$ cat src/rtl/fadd_pkg.sv
// fadd_pkg: shared widths, the packed single-precision layout and the normalizer FSM states
package fadd_pkg;
  localparam int FP_EXP_W = 8;
  localparam int FP_MAN_W = 23;
  localparam logic [FP_EXP_W-1:0] FP_EXP_MAX = 8'hFF;
  typedef struct packed {
    logic                sign;
    logic [FP_EXP_W-1:0] exp;
    logic [FP_MAN_W-1:0] frac;
  } fp32_t;
  typedef enum logic [1:0] {IDLE, SHIFT, ROUND, DONE} norm_state_t;
endpackage

$ cat src/rtl/fp_sub_normalizer_if.sv
// fp_sub_normalizer_if: operand valid/ready input side and result valid/ready output side
interface fp_sub_normalizer_if import fadd_pkg::*; #(
  parameter int EXP_W = FP_EXP_W,
  parameter int MAN_W = FP_MAN_W
);
  logic                   in_valid;
  logic                   in_ready;
  logic [MAN_W+1:0]       m_r;
  logic                   round_in;
  logic [EXP_W-1:0]       exp_in;
  logic                   sign_in;
  logic                   out_valid;
  logic                   out_ready;
  logic [EXP_W+MAN_W:0]   result;
  logic                   zero;
  logic                   underflow;
  modport master (
    output in_valid, m_r, round_in, exp_in, sign_in, out_ready,
    input  in_ready, out_valid, result, zero, underflow
  );
  modport slave (
    input  in_valid, m_r, round_in, exp_in, sign_in, out_ready,
    output in_ready, out_valid, result, zero, underflow
  );
endinterface

$ cat src/rtl/fp_sub_normalizer.sv
// fp_sub_normalizer: iterative 1-bit/cycle normalize, round-half-up and pack of a subtract result
module fp_sub_normalizer import fadd_pkg::*; #(
  parameter int EXP_W = FP_EXP_W,
  parameter int MAN_W = FP_MAN_W
) (
  input logic                clk,
  input logic                reset,
  fp_sub_normalizer_if.slave bus
);
  localparam int W = MAN_W + 3;
  norm_state_t          state_q, state_d;
  logic [W-1:0]         w_q, w_d;
  logic [EXP_W-1:0]     e_q, e_d;
  logic                 s_q, s_d;
  logic [EXP_W+MAN_W:0] res_q, res_d;
  logic                 zero_q, zero_d;
  logic                 unf_q, unf_d;
  logic [MAN_W:0]       sum;
  logic [EXP_W:0]       e_inc;
  logic [W-1:0]         w_in;
  assign w_in  = {bus.m_r, bus.round_in};
  assign sum   = {1'b0, w_q[MAN_W+1:2]} + (MAN_W+1)'(w_q[1]);
  assign e_inc = {1'b0, e_q} + (EXP_W+1)'(sum[MAN_W]);
  // State and datapath registers; reset aborts any operation in flight
  always_ff @(posedge clk or posedge reset) begin
    if (reset) begin
      state_q <= IDLE;
      w_q     <= '0;
      e_q     <= '0;
      s_q     <= 1'b0;
      res_q   <= '0;
      zero_q  <= 1'b0;
      unf_q   <= 1'b0;
    end else begin
      state_q <= state_d;
      w_q     <= w_d;
      e_q     <= e_d;
      s_q     <= s_d;
      res_q   <= res_d;
      zero_q  <= zero_d;
      unf_q   <= unf_d;
    end
  end
  // Next state: accept, shift until the implicit-1 slot is set or the exponent runs out, round, hold
  always_comb begin
    state_d = state_q;
    w_d     = w_q;
    e_d     = e_q;
    s_d     = s_q;
    res_d   = res_q;
    zero_d  = zero_q;
    unf_d   = unf_q;
    case (state_q)
      IDLE: if (bus.in_valid) begin
        w_d     = w_in;
        e_d     = bus.exp_in;
        s_d     = bus.sign_in;
        res_d   = '0;
        zero_d  = w_in == '0;
        unf_d   = 1'b0;
        state_d = (w_in == '0) ? DONE : SHIFT;
      end
      SHIFT: if (w_q[W-1]) begin
        state_d = ROUND;
      end else if (e_q == EXP_W'(1)) begin
        res_d   = {s_q, {(EXP_W+MAN_W){1'b0}}};
        unf_d   = 1'b1;
        state_d = DONE;
      end else begin
        w_d = w_q << 1;
        e_d = e_q - EXP_W'(1);
      end
      ROUND: begin
        res_d   = (e_inc[EXP_W] || &e_inc[EXP_W-1:0])
                ? {s_q, {(EXP_W-1){1'b1}}, 1'b0, {MAN_W{1'b1}}}
                : {s_q, e_inc[EXP_W-1:0], sum[MAN_W-1:0]};
        state_d = DONE;
      end
      DONE: if (bus.out_ready) state_d = IDLE;
      default: state_d = IDLE;
    endcase
  end
  assign bus.in_ready  = state_q == IDLE;
  assign bus.out_valid = state_q == DONE;
  assign bus.result    = res_q;
  assign bus.zero      = zero_q;
  assign bus.underflow = unf_q;
endmodule

$ cat src/flat_wrapper.sv
// flat-port wrapper written by rule: the top's interface ports become plain ports
module fp_sub_normalizer_flat import fadd_pkg::*;
#(
  parameter int EXP_W = FP_EXP_W,
  parameter int MAN_W = FP_MAN_W
)
  (clk, reset, bus_in_valid, bus_m_r, bus_round_in, bus_exp_in, bus_sign_in, bus_out_ready, bus_in_ready, bus_out_valid, bus_result, bus_zero, bus_underflow);
  fp_sub_normalizer_if #(.EXP_W(EXP_W), .MAN_W(MAN_W)) bus_i ();
  input logic clk;
  input logic reset;
  input wire logic [$bits(bus_i.in_valid)-1:0] bus_in_valid;
  input wire logic [$bits(bus_i.m_r)-1:0] bus_m_r;
  input wire logic [$bits(bus_i.round_in)-1:0] bus_round_in;
  input wire logic [$bits(bus_i.exp_in)-1:0] bus_exp_in;
  input wire logic [$bits(bus_i.sign_in)-1:0] bus_sign_in;
  input wire logic [$bits(bus_i.out_ready)-1:0] bus_out_ready;
  output wire logic [$bits(bus_i.in_ready)-1:0] bus_in_ready;
  output wire logic [$bits(bus_i.out_valid)-1:0] bus_out_valid;
  output wire logic [$bits(bus_i.result)-1:0] bus_result;
  output wire logic [$bits(bus_i.zero)-1:0] bus_zero;
  output wire logic [$bits(bus_i.underflow)-1:0] bus_underflow;
  assign bus_i.in_valid = bus_in_valid;
  assign bus_i.m_r = bus_m_r;
  assign bus_i.round_in = bus_round_in;
  assign bus_i.exp_in = bus_exp_in;
  assign bus_i.sign_in = bus_sign_in;
  assign bus_i.out_ready = bus_out_ready;
  assign bus_in_ready = bus_i.in_ready;
  assign bus_out_valid = bus_i.out_valid;
  assign bus_result = bus_i.result;
  assign bus_zero = bus_i.zero;
  assign bus_underflow = bus_i.underflow;
  fp_sub_normalizer #(.EXP_W(EXP_W), .MAN_W(MAN_W)) u_core (.clk(clk), .reset(reset), .bus(bus_i));
endmodule
$ cat config.mk
export PLATFORM = ihp-sg13g2
export DESIGN_NAME = fp_sub_normalizer_flat
export DESIGN_NICKNAME = d
export VERILOG_FILES = /design/src/rtl/fadd_pkg.sv /design/src/rtl/fp_sub_normalizer_if.sv /design/src/rtl/fp_sub_normalizer.sv /design/src/flat_wrapper.sv
export SDC_FILE = /design/constraint.sdc
export NUM_CORES = 1
export LEC_CHECK = 0
export ABC_AREA = 1
export CAP_MARGIN = 40
export CORE_UTILIZATION = 45
export CTS_CLUSTER_DIAMETER = 150
export DETAILED_ROUTE_END_ITERATION = 8
export DONT_BUFFER_PORTS = 1
export GPL_ROUTABILITY_DRIVEN = 0
export PLACE_DENSITY = 0.68
export RECOVER_POWER = 25
export SYNTH_ARGS = -nofsm -noshare
export SYNTH_HDL_FRONTEND = slang
export SYNTH_SLANG_ARGS = --single-unit
$ cat constraint.sdc
create_clock -name clk -period 3.12 [get_ports clk]
set_clock_uncertainty 0.05 [all_clocks]
set_input_delay 0.624 -clock clk [delete_from_list [all_inputs] [get_ports clk]]
set_output_delay 0.624 -clock clk [all_outputs]
set_load 0.02 [all_outputs]
==> results.yml, run 1 <==
global_routing:
  grt_pass1_wl_mm: 22.29
  antenna_found_initial: 0
  overflow: 0
  grt_pass1_vias: 3471
  grtUsageTotal_pct: 7.659
  grt_max_degree: 17
placed_design:
  portBuffers: 0
  dpl.hpwl_mm: 11.26
clocking:
  path_clk_slew_ns: 0.03
  clk_path_buf_depth: 2
  clk_latency_ns: 0.34
  root_buffer: "buf_4"
  cts_tree: "built"
  numClockSinks: 71
  cts_buffers: 17
  htreeDepth: 4
  cts_resized: 0
timing:
  fmax_ghz: 0.3578
  max_slew_margin_pct: 83.57
  post-route-min-period_ns: 2.795
  setup_viol: 0
  drv_fanout: 1
  finalHoldViolCount: 0
  fin_crit_sh_pct: 89.58
  maxSlewViolCount: 0
  tightestPinTransition_ns: 0.4120
min_path:
  hold_path_depth: 2
  hold_class: "flip-flop to flip-flop"
  hold_end: "u_core.w_q[15]$_DFFE_PP0P_"
  min-delay-start: "u_core.w_q[14]$_DFFE_PP0P_"
setup_path:
  crit_path_end_kind: "flip-flop"
  worstReg2RegStart: "u_core.w_q[2]$_DFFE_PP0P_"
  cp_max_fo: 8
  cp_top_family: "simple AND/OR/NAND/NOR gates"
  crit_arrival_ns: 2.96
  crit_cells: 17
  crit_path_start_kind: "flip-flop"
  cp_slowest_cell: "nand4_1"
  critPathMostFrequentCell: "nand2_1"
  reg2reg_slack_ns: 0.33
  critPathKind: "flip-flop to flip-flop"
  cp.buffers_inverters: 3
  critPathRequiredTime_ns: 3.29
  r2r_end: "u_core.bus.result[10]$_DFFE_PP0P_"
  r2r_cells: 17
  cp_cell_sequence: "nand2_2 -> nor3_2 -> nand4_1 -> nor3_2 -> nand4_1 -> nor3_2 -> nand3_1 -> buf_4 -> nor4_2 -> nand3_1 -> nand2_1 -> nand2_2 -> buf_1 -> buf_1 -> nand2_1 -> nand2_1 -> nand2_1"
  critPathMaxStageDelay_ns: 0.28
yosys:
  synth_seq_cells: 71
  synth_common_cells: "nand2_1 (147), dfrbpq_1 (71), inv_1 (42)"
  synth-simple-area-share_pct: 28.22
  synth_comb_area_leader: "simple AND/OR/NAND/NOR gates"
  synth_warnings: 1
  synthDominantCellAreaShare_pct: 49.09
  synth_top_area_cell: "dfrbpq_1"
  synth.distinct_cells: 30
  syn_nets: 527
  synth_area_um2: 7087
  synthFlopType: "dfrbpq_1"
  avgSynthCellArea_um2: 14.52
  synth_compound_area_share_pct: 12.69
  postSynthCellCount: 488
  synthMuxAreaShare_pct: 0.2561
  synth.most_common_cell: "nand2_1"
  synthXorXnorAreaFrac_pct: 3.073
  ys_seq_area_share_pct: 49.09
  yosys-top-cells-area: "dfrbpq_1 (49%), nand2_1 (15%), a21oi_1 (4.5%)"
die:
  dieWidth_um: 160.5
  rows: 32
  io_pins: 75
  start_util_pct: 46.95
  dieArea_um2: 25760
  die_h_um: 160.5
  num_tap_cells: 0
  core-area_um2: 15100
finish:
  utilization_pct: 50.36
  layout-drive-gt1-share_pct: 8.835
  layout.nets: 564
  area_delta_synth_final_pct: 7.271
  antenna_cells: 0
power:
  power.leakage_uw: 0.5030
  power.total_uw: 4031
  peakVddDrop_v: 0.007250
  powerDensity_nw_per_um2: 530.2
routing:
  detail-route-antenna-nets: 0
  route.detailed.drc: 0
  vias: 3337
  wl_per_cell_um: 26.41
  dr.pass1.iters: 4
  viasPerCell: 6.273
  drt_iter0_drc: 146
  wirelength_mm: 14.05
run:
  cap_violations: 0
status:
  violations: "fanout limit"
  outcome: "finished, violations left"
[stage by stage]
step                instance area (µm²)  hold slack (ns)  setup TNS (ns)  cells  worst slack, ns
finish                             7602           0.2522               0    532           0.3250
global route                       7602           0.2702        -0.02167    532         -0.01190
CTS                                7588           0.2536               0    531           0.2528
detailed placement                 7147           0.2442               0    505           0.2980
global placement                   7147           0.2337               0    505           0.4649
floorplan                          7087           0.2224               0    488           0.8482
[layer usage]
| metal | vias to the layer above | track usage, % | wire, µm |
|---|---|---|---|
| Metal2 | 1550 | 18.01 | 6913 |
| Metal5 | - | 0 | 0 |
| Metal4 | 0 | 0 | 256 |
| Metal1 | 1738 | - | - |
| Metal3 | 49 | 13.14 | 6881 |
[how the worst max path moves through the flow]
stage | from | to
after CTS | u_core.w_q[2]$_DFFE_PP0P_ | u_core.bus.result[10]$_DFFE_PP0P_
after global placement | u_core.w_q[2]$_DFFE_PP0P_ | u_core.bus.result[13]$_DFFE_PP0P_
after global routing | u_core.w_q[2]$_DFFE_PP0P_ | u_core.bus.result[10]$_DFFE_PP0P_
final | u_core.w_q[2]$_DFFE_PP0P_ | u_core.bus.result[10]$_DFFE_PP0P_
after floorplan | u_core.w_q[2]$_DFFE_PP0P_ | u_core.bus.result[18]$_DFFE_PP0P_
after detailed placement | u_core.w_q[2]$_DFFE_PP0P_ | u_core.bus.result[10]$_DFFE_PP0P_
[state kept, by name, indices dropped and copies added, names as in the netlist]
signal and flops:
u_core.s_q 1, u_core.e_q 8, u_core.bus.underflow 1, u_core.bus.zero 1, u_core.state_q 2, u_core.w_q 26
u_core.bus.result 32
[cells in the final DEF (no fill, tap or decap), drive strengths merged, types with 6 or more instances in the layout]
| master | count |
|---|---|
| a21oi | 35 |
| a22oi | 28 |
| buf | 58 |
| dfrbpq | 71 |
| inv | 53 |
| nand2 | 167 |
| nand2b | 6 |
| nand3 | 13 |
| nand4 | 6 |
| nor2 | 28 |
| nor3 | 9 |
| nor4 | 9 |
| o21ai | 25 |
| xnor2 | 14 |
[final cells by class]
class / count / area [µm²]
Inverter: 44 / 243.1
Clock inverter: 9 / 48.99
Sequential cell: 71 / 3478
Multi-Input combinational cell: 350 / 3135
Fill cell: 877 / 7493
Timing Repair Buffer: 41 / 304.8
Clock buffer: 17 / 391.9
[worst register-to-register path, stage delays in order, from the launching register on]
cell and delay, ns:
dfrbpq_1 0.24, nand2_2 0.09, nor3_2 0.14, nand4_1 0.23
nor3_2 0.19, nand4_1 0.28, nor3_2 0.25, nand3_1 0.13
buf_4 0.12, nor4_2 0.14, nand3_1 0.19, nand2_1 0.09
nand2_2 0.11, buf_1 0.13, buf_1 0.14, nand2_1 0.06
nand2_1 0.06, nand2_1 0.04
[cell families (layout without fill, tap and decap cells)]
| logic type | after synthesis | after routing |
|---|---|---|
| buf+inv | 67 | 111 |
| compound gates | 92 | 92 |
| flops | 71 | 71 |
| mux | 1 | 1 |
| xor+xnor | 15 | 15 |
| simple gates | 242 | 242 |
[timing repair]
item,in CTS,in global routing
setup endpoints to repair,0,20
hold buffers,0,0
setup buffers,0,1
endpoints found under the hold margin,0,0
[power by group]
| group | internal, µW | switching [µW] | total (µW) |
|---|---|---|---|
| Combinational | 439 | 773 | 1210 |
| Clock | 395 | 255 | 650 |
| Sequential | 1840 | 325 | 2170 |
| Total | 2680 | 1350 | 4030 |
No activity file was read; power rests on OpenSTA's default activity.
==> inputs of run 2 (changes only) <==
Settings changed: CORE_UTILIZATION 45 to 58, PLACE_DENSITY 0.68 to 0.83, SKIP_LAST_GASP set to 1.
==> results.yml, run 2 (same netlist as run 1, synthesis figures left out) <==
finish:
  nFillCells: 574
  layout.nets: 566
  area_delta_synth_final_pct: 7.424
  layout-drive-gt1-share_pct: 8.989
  stdcell_area_um2: 7613
  multi_input_area_um2: 3135
  utilization_pct: 65.44
  antenna_cells: 0
  most-common-layout-cells: "nand2_1 (147), dfrbpq_1 (71), inv_1 (51)"
  regArea_um2: 3478
  final_common_cell: "nand2_1"
  largest_reg_flops: 32
die:
  dieArea_um2: 21180
  start_util_pct: 60.92
  io_pins: 75
  dieWidth_um: 145.5
  core-area_um2: 11630
  rows: 28
  die_h_um: 145.5
  num_tap_cells: 0
power:
  p_sw_share_pct: 33.66
  clock_power_share_pct: 15.9
  seqPwrFrac_pct: 53.6
  peakVddDrop_v: 0.008612
  p_switching_uw: 1359
  p_int_uw: 2678
  power.leakage_uw: 0.2943
  combPwrFrac_pct: 30.5
  powerDensity_nw_per_um2: 530.3
global_routing:
  metal4_usage_pct: 0
  grt_pass1_vias: 3506
  antenna_found_initial: 0
  grt_pass1_wl_mm: 21.66
  overflow: 0
  grt-busiest-layer: "Metal2"
  grtUsageTotal_pct: 9.035
  metal2_usage_pct: 22.54
  grt_use_metal3_pct: 14.56
  grt_max_degree: 17
clocking:
  htreeDepth: 4
  cts_resized: 0
  clk_latency_ns: 0.33
  cts_tree: "built"
  numClockSinks: 71
  root_buffer: "buf_4"
  clk_path_buf_depth: 2
  cts_buffers: 17
  ctsHoldBuffers: 0
  post-cts-setup-buffers: 0
  path_clk_slew_ns: 0.03
timing:
  post-route-min-period_ns: 2.825
  whs_ns: 0.2481
  maxSlewViolCount: 0
  fin_ws_ns: 0.2952
  tightestPinTransition_ns: 0.4153
  fin_tns_setup_ns: 0
  finalHoldViolCount: 0
  drv_fanout: 1
  max_slew_margin_pct: 83.44
  rsz0062_at_grt: "false"
  fmax_ghz: 0.3540
  fin_crit_sh_pct: 90.54
  setup_viol: 0
placed_design:
  portBuffers: 0
  dpl.hpwl_mm: 10.79
  postPlaceCellArea_um2: 7149
  post-place-ws_ns: 0.2709
setup_path:
  critPathKind: "flip-flop to flip-flop"
  critPathMaxStageDelay_ns: 0.27
  cp_max_fo: 8
  critPathMostFrequentCell: "nand2_1"
  cp.buffers_inverters: 3
  cp_cell_sequence: "nand2_2 -> nor3_2 -> nand4_1 -> nor3_2 -> nand4_1 -> buf_2 -> nor3_2 -> nand3_1 -> nor4_2 -> nand3_1 -> nand2_1 -> nand2_2 -> buf_2 -> buf_1 -> nand2_1 -> nand2_1 -> nand2_1"
  crit_path_end_kind: "flip-flop"
  crit_path_start_kind: "flip-flop"
  critPathRequiredTime_ns: 3.28
  cp_top_family: "simple AND/OR/NAND/NOR gates"
  cp_slowest_cell: "nand3_1"
  crit_arrival_ns: 2.99
routing:
  vias: 3411
  wl_per_cell_um: 25.34
  dr.pass1.iters: 4
  route.detailed.drc: 0
  viasPerCell: 6.388
  drt_iter0_drc: 227
  wirelength_mm: 13.53
  detail-route-antenna-nets: 0
status:
  violations: "fanout limit"
  outcome: "finished, violations left"
run:
  cap_violations: 0
min_path:
  hold_class: "flip-flop to flip-flop"
[run 2: power by group through the flow]
stage               Combinational (µW)  Sequential, µW  Clock (µW)
floorplan                          940            2090           0
global placement                  1160            2170           0
detailed placement                1210            2180           0
CTS                               1220            2170         653
global route                      1390            2210         701
finish                            1230            2160         643
[run 2: through the flow]
step | power, µW | cells
CTS | 4039 | 531
finish | 4037 | 534
floorplan | 3034 | 488
global route | 4294 | 534
detailed placement | 3386 | 505
global placement | 3328 | 505
[run 2: layer usage]
metal / up-vias / routed length [µm]
Metal3: 90 / 6331
Metal1: 1750 / -
Metal2: 1569 / 6687
Metal4: 2 / 507
Metal5: - / 3
[run 2: cell type report]
cell class,instances,share of cell area (%)
clock buffers,17,5.148
clock inverters,9,0.6435
inverters,44,3.194
multi-input cells,350,41.18
flip-flops and latches,71,45.69
repair buffers,43,4.147
[run 2: path summary, 6_finish.rpt]
kind | startpoint | to | slack [ns] | depth (start not counted)
min in group asynchronous | reset | u_core.e_q[5]$_DFFE_PP0P_ | 0.46 | 1
hold reg to reg | u_core.w_q[13]$_DFFE_PP0P_ | u_core.w_q[14]$_DFFE_PP0P_ | 0.25 | 2
max in group asynchronous | reset | u_core.bus.result[6]$_DFFE_PP0P_ | 1.80 | 4
setup / recovery | u_core.w_q[2]$_DFFE_PP0P_ | u_core.bus.result[11]$_DFFE_PP0P_ | 0.30 | 17
hold / removal | u_core.w_q[13]$_DFFE_PP0P_ | u_core.w_q[14]$_DFFE_PP0P_ | 0.25 | 2
setup reg to reg | u_core.w_q[2]$_DFFE_PP0P_ | u_core.bus.result[11]$_DFFE_PP0P_ | 0.30 | 17
[run 2: worst register-to-register path: stages, from the launching register on]
cell and delay (ns):
dfrbpq_1 0.24, nand2_2 0.08, nor3_2 0.12, nand4_1 0.23, nor3_2 0.19, nand4_1 0.16, buf_2 0.12, nor3_2 0.19
nand3_1 0.27, nor4_2 0.21, nand3_1 0.19, nand2_1 0.09, nand2_2 0.13, buf_2 0.14, buf_1 0.14, nand2_1 0.06
nand2_1 0.06, nand2_1 0.04
==> inputs of run 3 (changes only) <==
Settings changed: CTS_BUF_LIST set to sg13g2_buf_4, PLACE_DENSITY 0.83 to 0.88, REMOVE_ABC_BUFFERS set to 1.
==> results.yml, run 3 (same netlist as run 1, synthesis figures left out) <==
finish:
  layout-drive-gt1-share_pct: 8.663
  antenna_cells: 0
  layout.nets: 563
  area_delta_synth_final_pct: 5.018
  largest_reg_flops: 32
  final_cells: 531
  most-common-layout-cells: "nand2_1 (147), dfrbpq_1 (71), inv_1 (51)"
  final_common_cell: "nand2_1"
  nFillCells: 617
timing:
  drv_fanout: 1
  finalHoldViolCount: 0
  tightestPinTransition_ns: 0.3341
  max_slew_margin_pct: 86.67
  rsz0062_at_grt: "false"
  whs_ns: 0.2540
  post-route-min-period_ns: 2.854
  maxSlewViolCount: 0
  fin_tns_setup_ns: 0
  fin_crit_sh_pct: 91.48
  setup_viol: 0
  fmax_ghz: 0.3504
  fin_ws_ns: 0.2658
routing:
  vias: 3436
  wl_per_cell_um: 25.26
  route.detailed.drc: 0
  drt_iter0_drc: 268
  detail-route-antenna-nets: 0
  dr.pass1.iters: 5
  wirelength_mm: 13.41
  viasPerCell: 6.471
die:
  die_h_um: 145.5
  rows: 28
  num_tap_cells: 0
  core-area_um2: 11630
  io_pins: 75
  dieArea_um2: 21180
  start_util_pct: 60.92
  dieWidth_um: 145.5
setup_path:
  crit_path_start_kind: "flip-flop"
  critPathKind: "flip-flop to flip-flop"
  critPathRequiredTime_ns: 3.23
  cp_max_fo: 8
  crit_path_end_kind: "flip-flop"
  crit_arrival_ns: 2.97
clocking:
  htreeDepth: 4
  clk_path_buf_depth: 2
  numClockSinks: 71
  cts_tree: "built"
  ctsHoldBuffers: 0
  path_clk_slew_ns: 0.04
  root_buffer: "buf_4"
  cts_buffers: 17
  clk_latency_ns: 0.28
  post-cts-setup-buffers: 0
  cts_resized: 0
global_routing:
  grt_pass1_vias: 3468
  grtUsageTotal_pct: 8.988
  grt_max_degree: 17
  grt_pass1_wl_mm: 21.73
  antenna_found_initial: 0
  overflow: 0
placed_design:
  placed_cells: 505
  dpl.hpwl_mm: 10.84
  post-place-ws_ns: 0.3156
  portBuffers: 0
run:
  cap_violations: 0
min_path:
  hold_class: "flip-flop to flip-flop"
power:
  powerDensity_nw_per_um2: 507.7
  power.total_uw: 3779
  peakVddDrop_v: 0.006950
  power.leakage_uw: 0.2937
status:
  violations: "fanout limit"
  outcome: "finished, violations left"
[run 3: metal layers]
| layer | global-route usage (%) | vias up | wire length, µm |
|---|---|---|---|
| Metal1 | - | 1745 | - |
| Metal2 | 23.73 | 1567 | 6947 |
| Metal3 | 13.24 | 121 | 5723 |
| Metal4 | 0.3257 | 3 | 724 |
| Metal5 | 0 | - | 15 |
[run 3: area by class of cell]
class	count	area, µm²	share of cell area [%]
flip-flops and latches	71	3478	46.73
clock inverters	9	48.99	0.6582
repair buffers	40	290.3	3.901
multi-input cells	350	3135	42.13
inverters	44	243.1	3.267
clock buffers	17	246.8	3.315
[run 3: worst max-delay path, stage by stage, from the launching register on]
cell and delay (ns):
dfrbpq_1 0.24, nand2_2 0.09, nor3_2 0.13, nand4_1 0.23
nor3_2 0.19, nand4_1 0.28, nor3_2 0.25, nand3_1 0.30
nor4_2 0.21, nand3_1 0.21, nand2_1 0.09, nand2_2 0.09
buf_1 0.20, nand2_1 0.06, nand2_1 0.06, nand2_1 0.05
[run 3: power breakdown]
group,switching (µW),total (µW),internal [µW]
Sequential,321,2160,1840
Clock,209,416,207
Combinational,761,1200,439
Total,1290,3780,2490
[run 3: final timing paths]
path,start,endpoint,slack [ns],cells past startpoint
min in group asynchronous,reset,u_core.w_q[4]$_DFFE_PP0P_,0.59,1
max in group asynchronous,reset,u_core.bus.result[26]$_DFFE_PP0P_,1.75,4
max,u_core.w_q[2]$_DFFE_PP0P_,u_core.bus.result[27]$_DFFE_PP0P_,0.27,15
max reg2reg,u_core.w_q[2]$_DFFE_PP0P_,u_core.bus.result[27]$_DFFE_PP0P_,0.27,15
min reg2reg,u_core.w_q[13]$_DFFE_PP0P_,u_core.w_q[14]$_DFFE_PP0P_,0.25,2
min,u_core.w_q[13]$_DFFE_PP0P_,u_core.w_q[14]$_DFFE_PP0P_,0.25,2
[run 3: metrics by stage]
step	utilization [%]	area (µm²)
floorplan	-	6857
global route	63.97	7443
global placement	61.43	7147
detailed placement	61.43	7147
finish	63.97	7443
CTS	63.97	7443
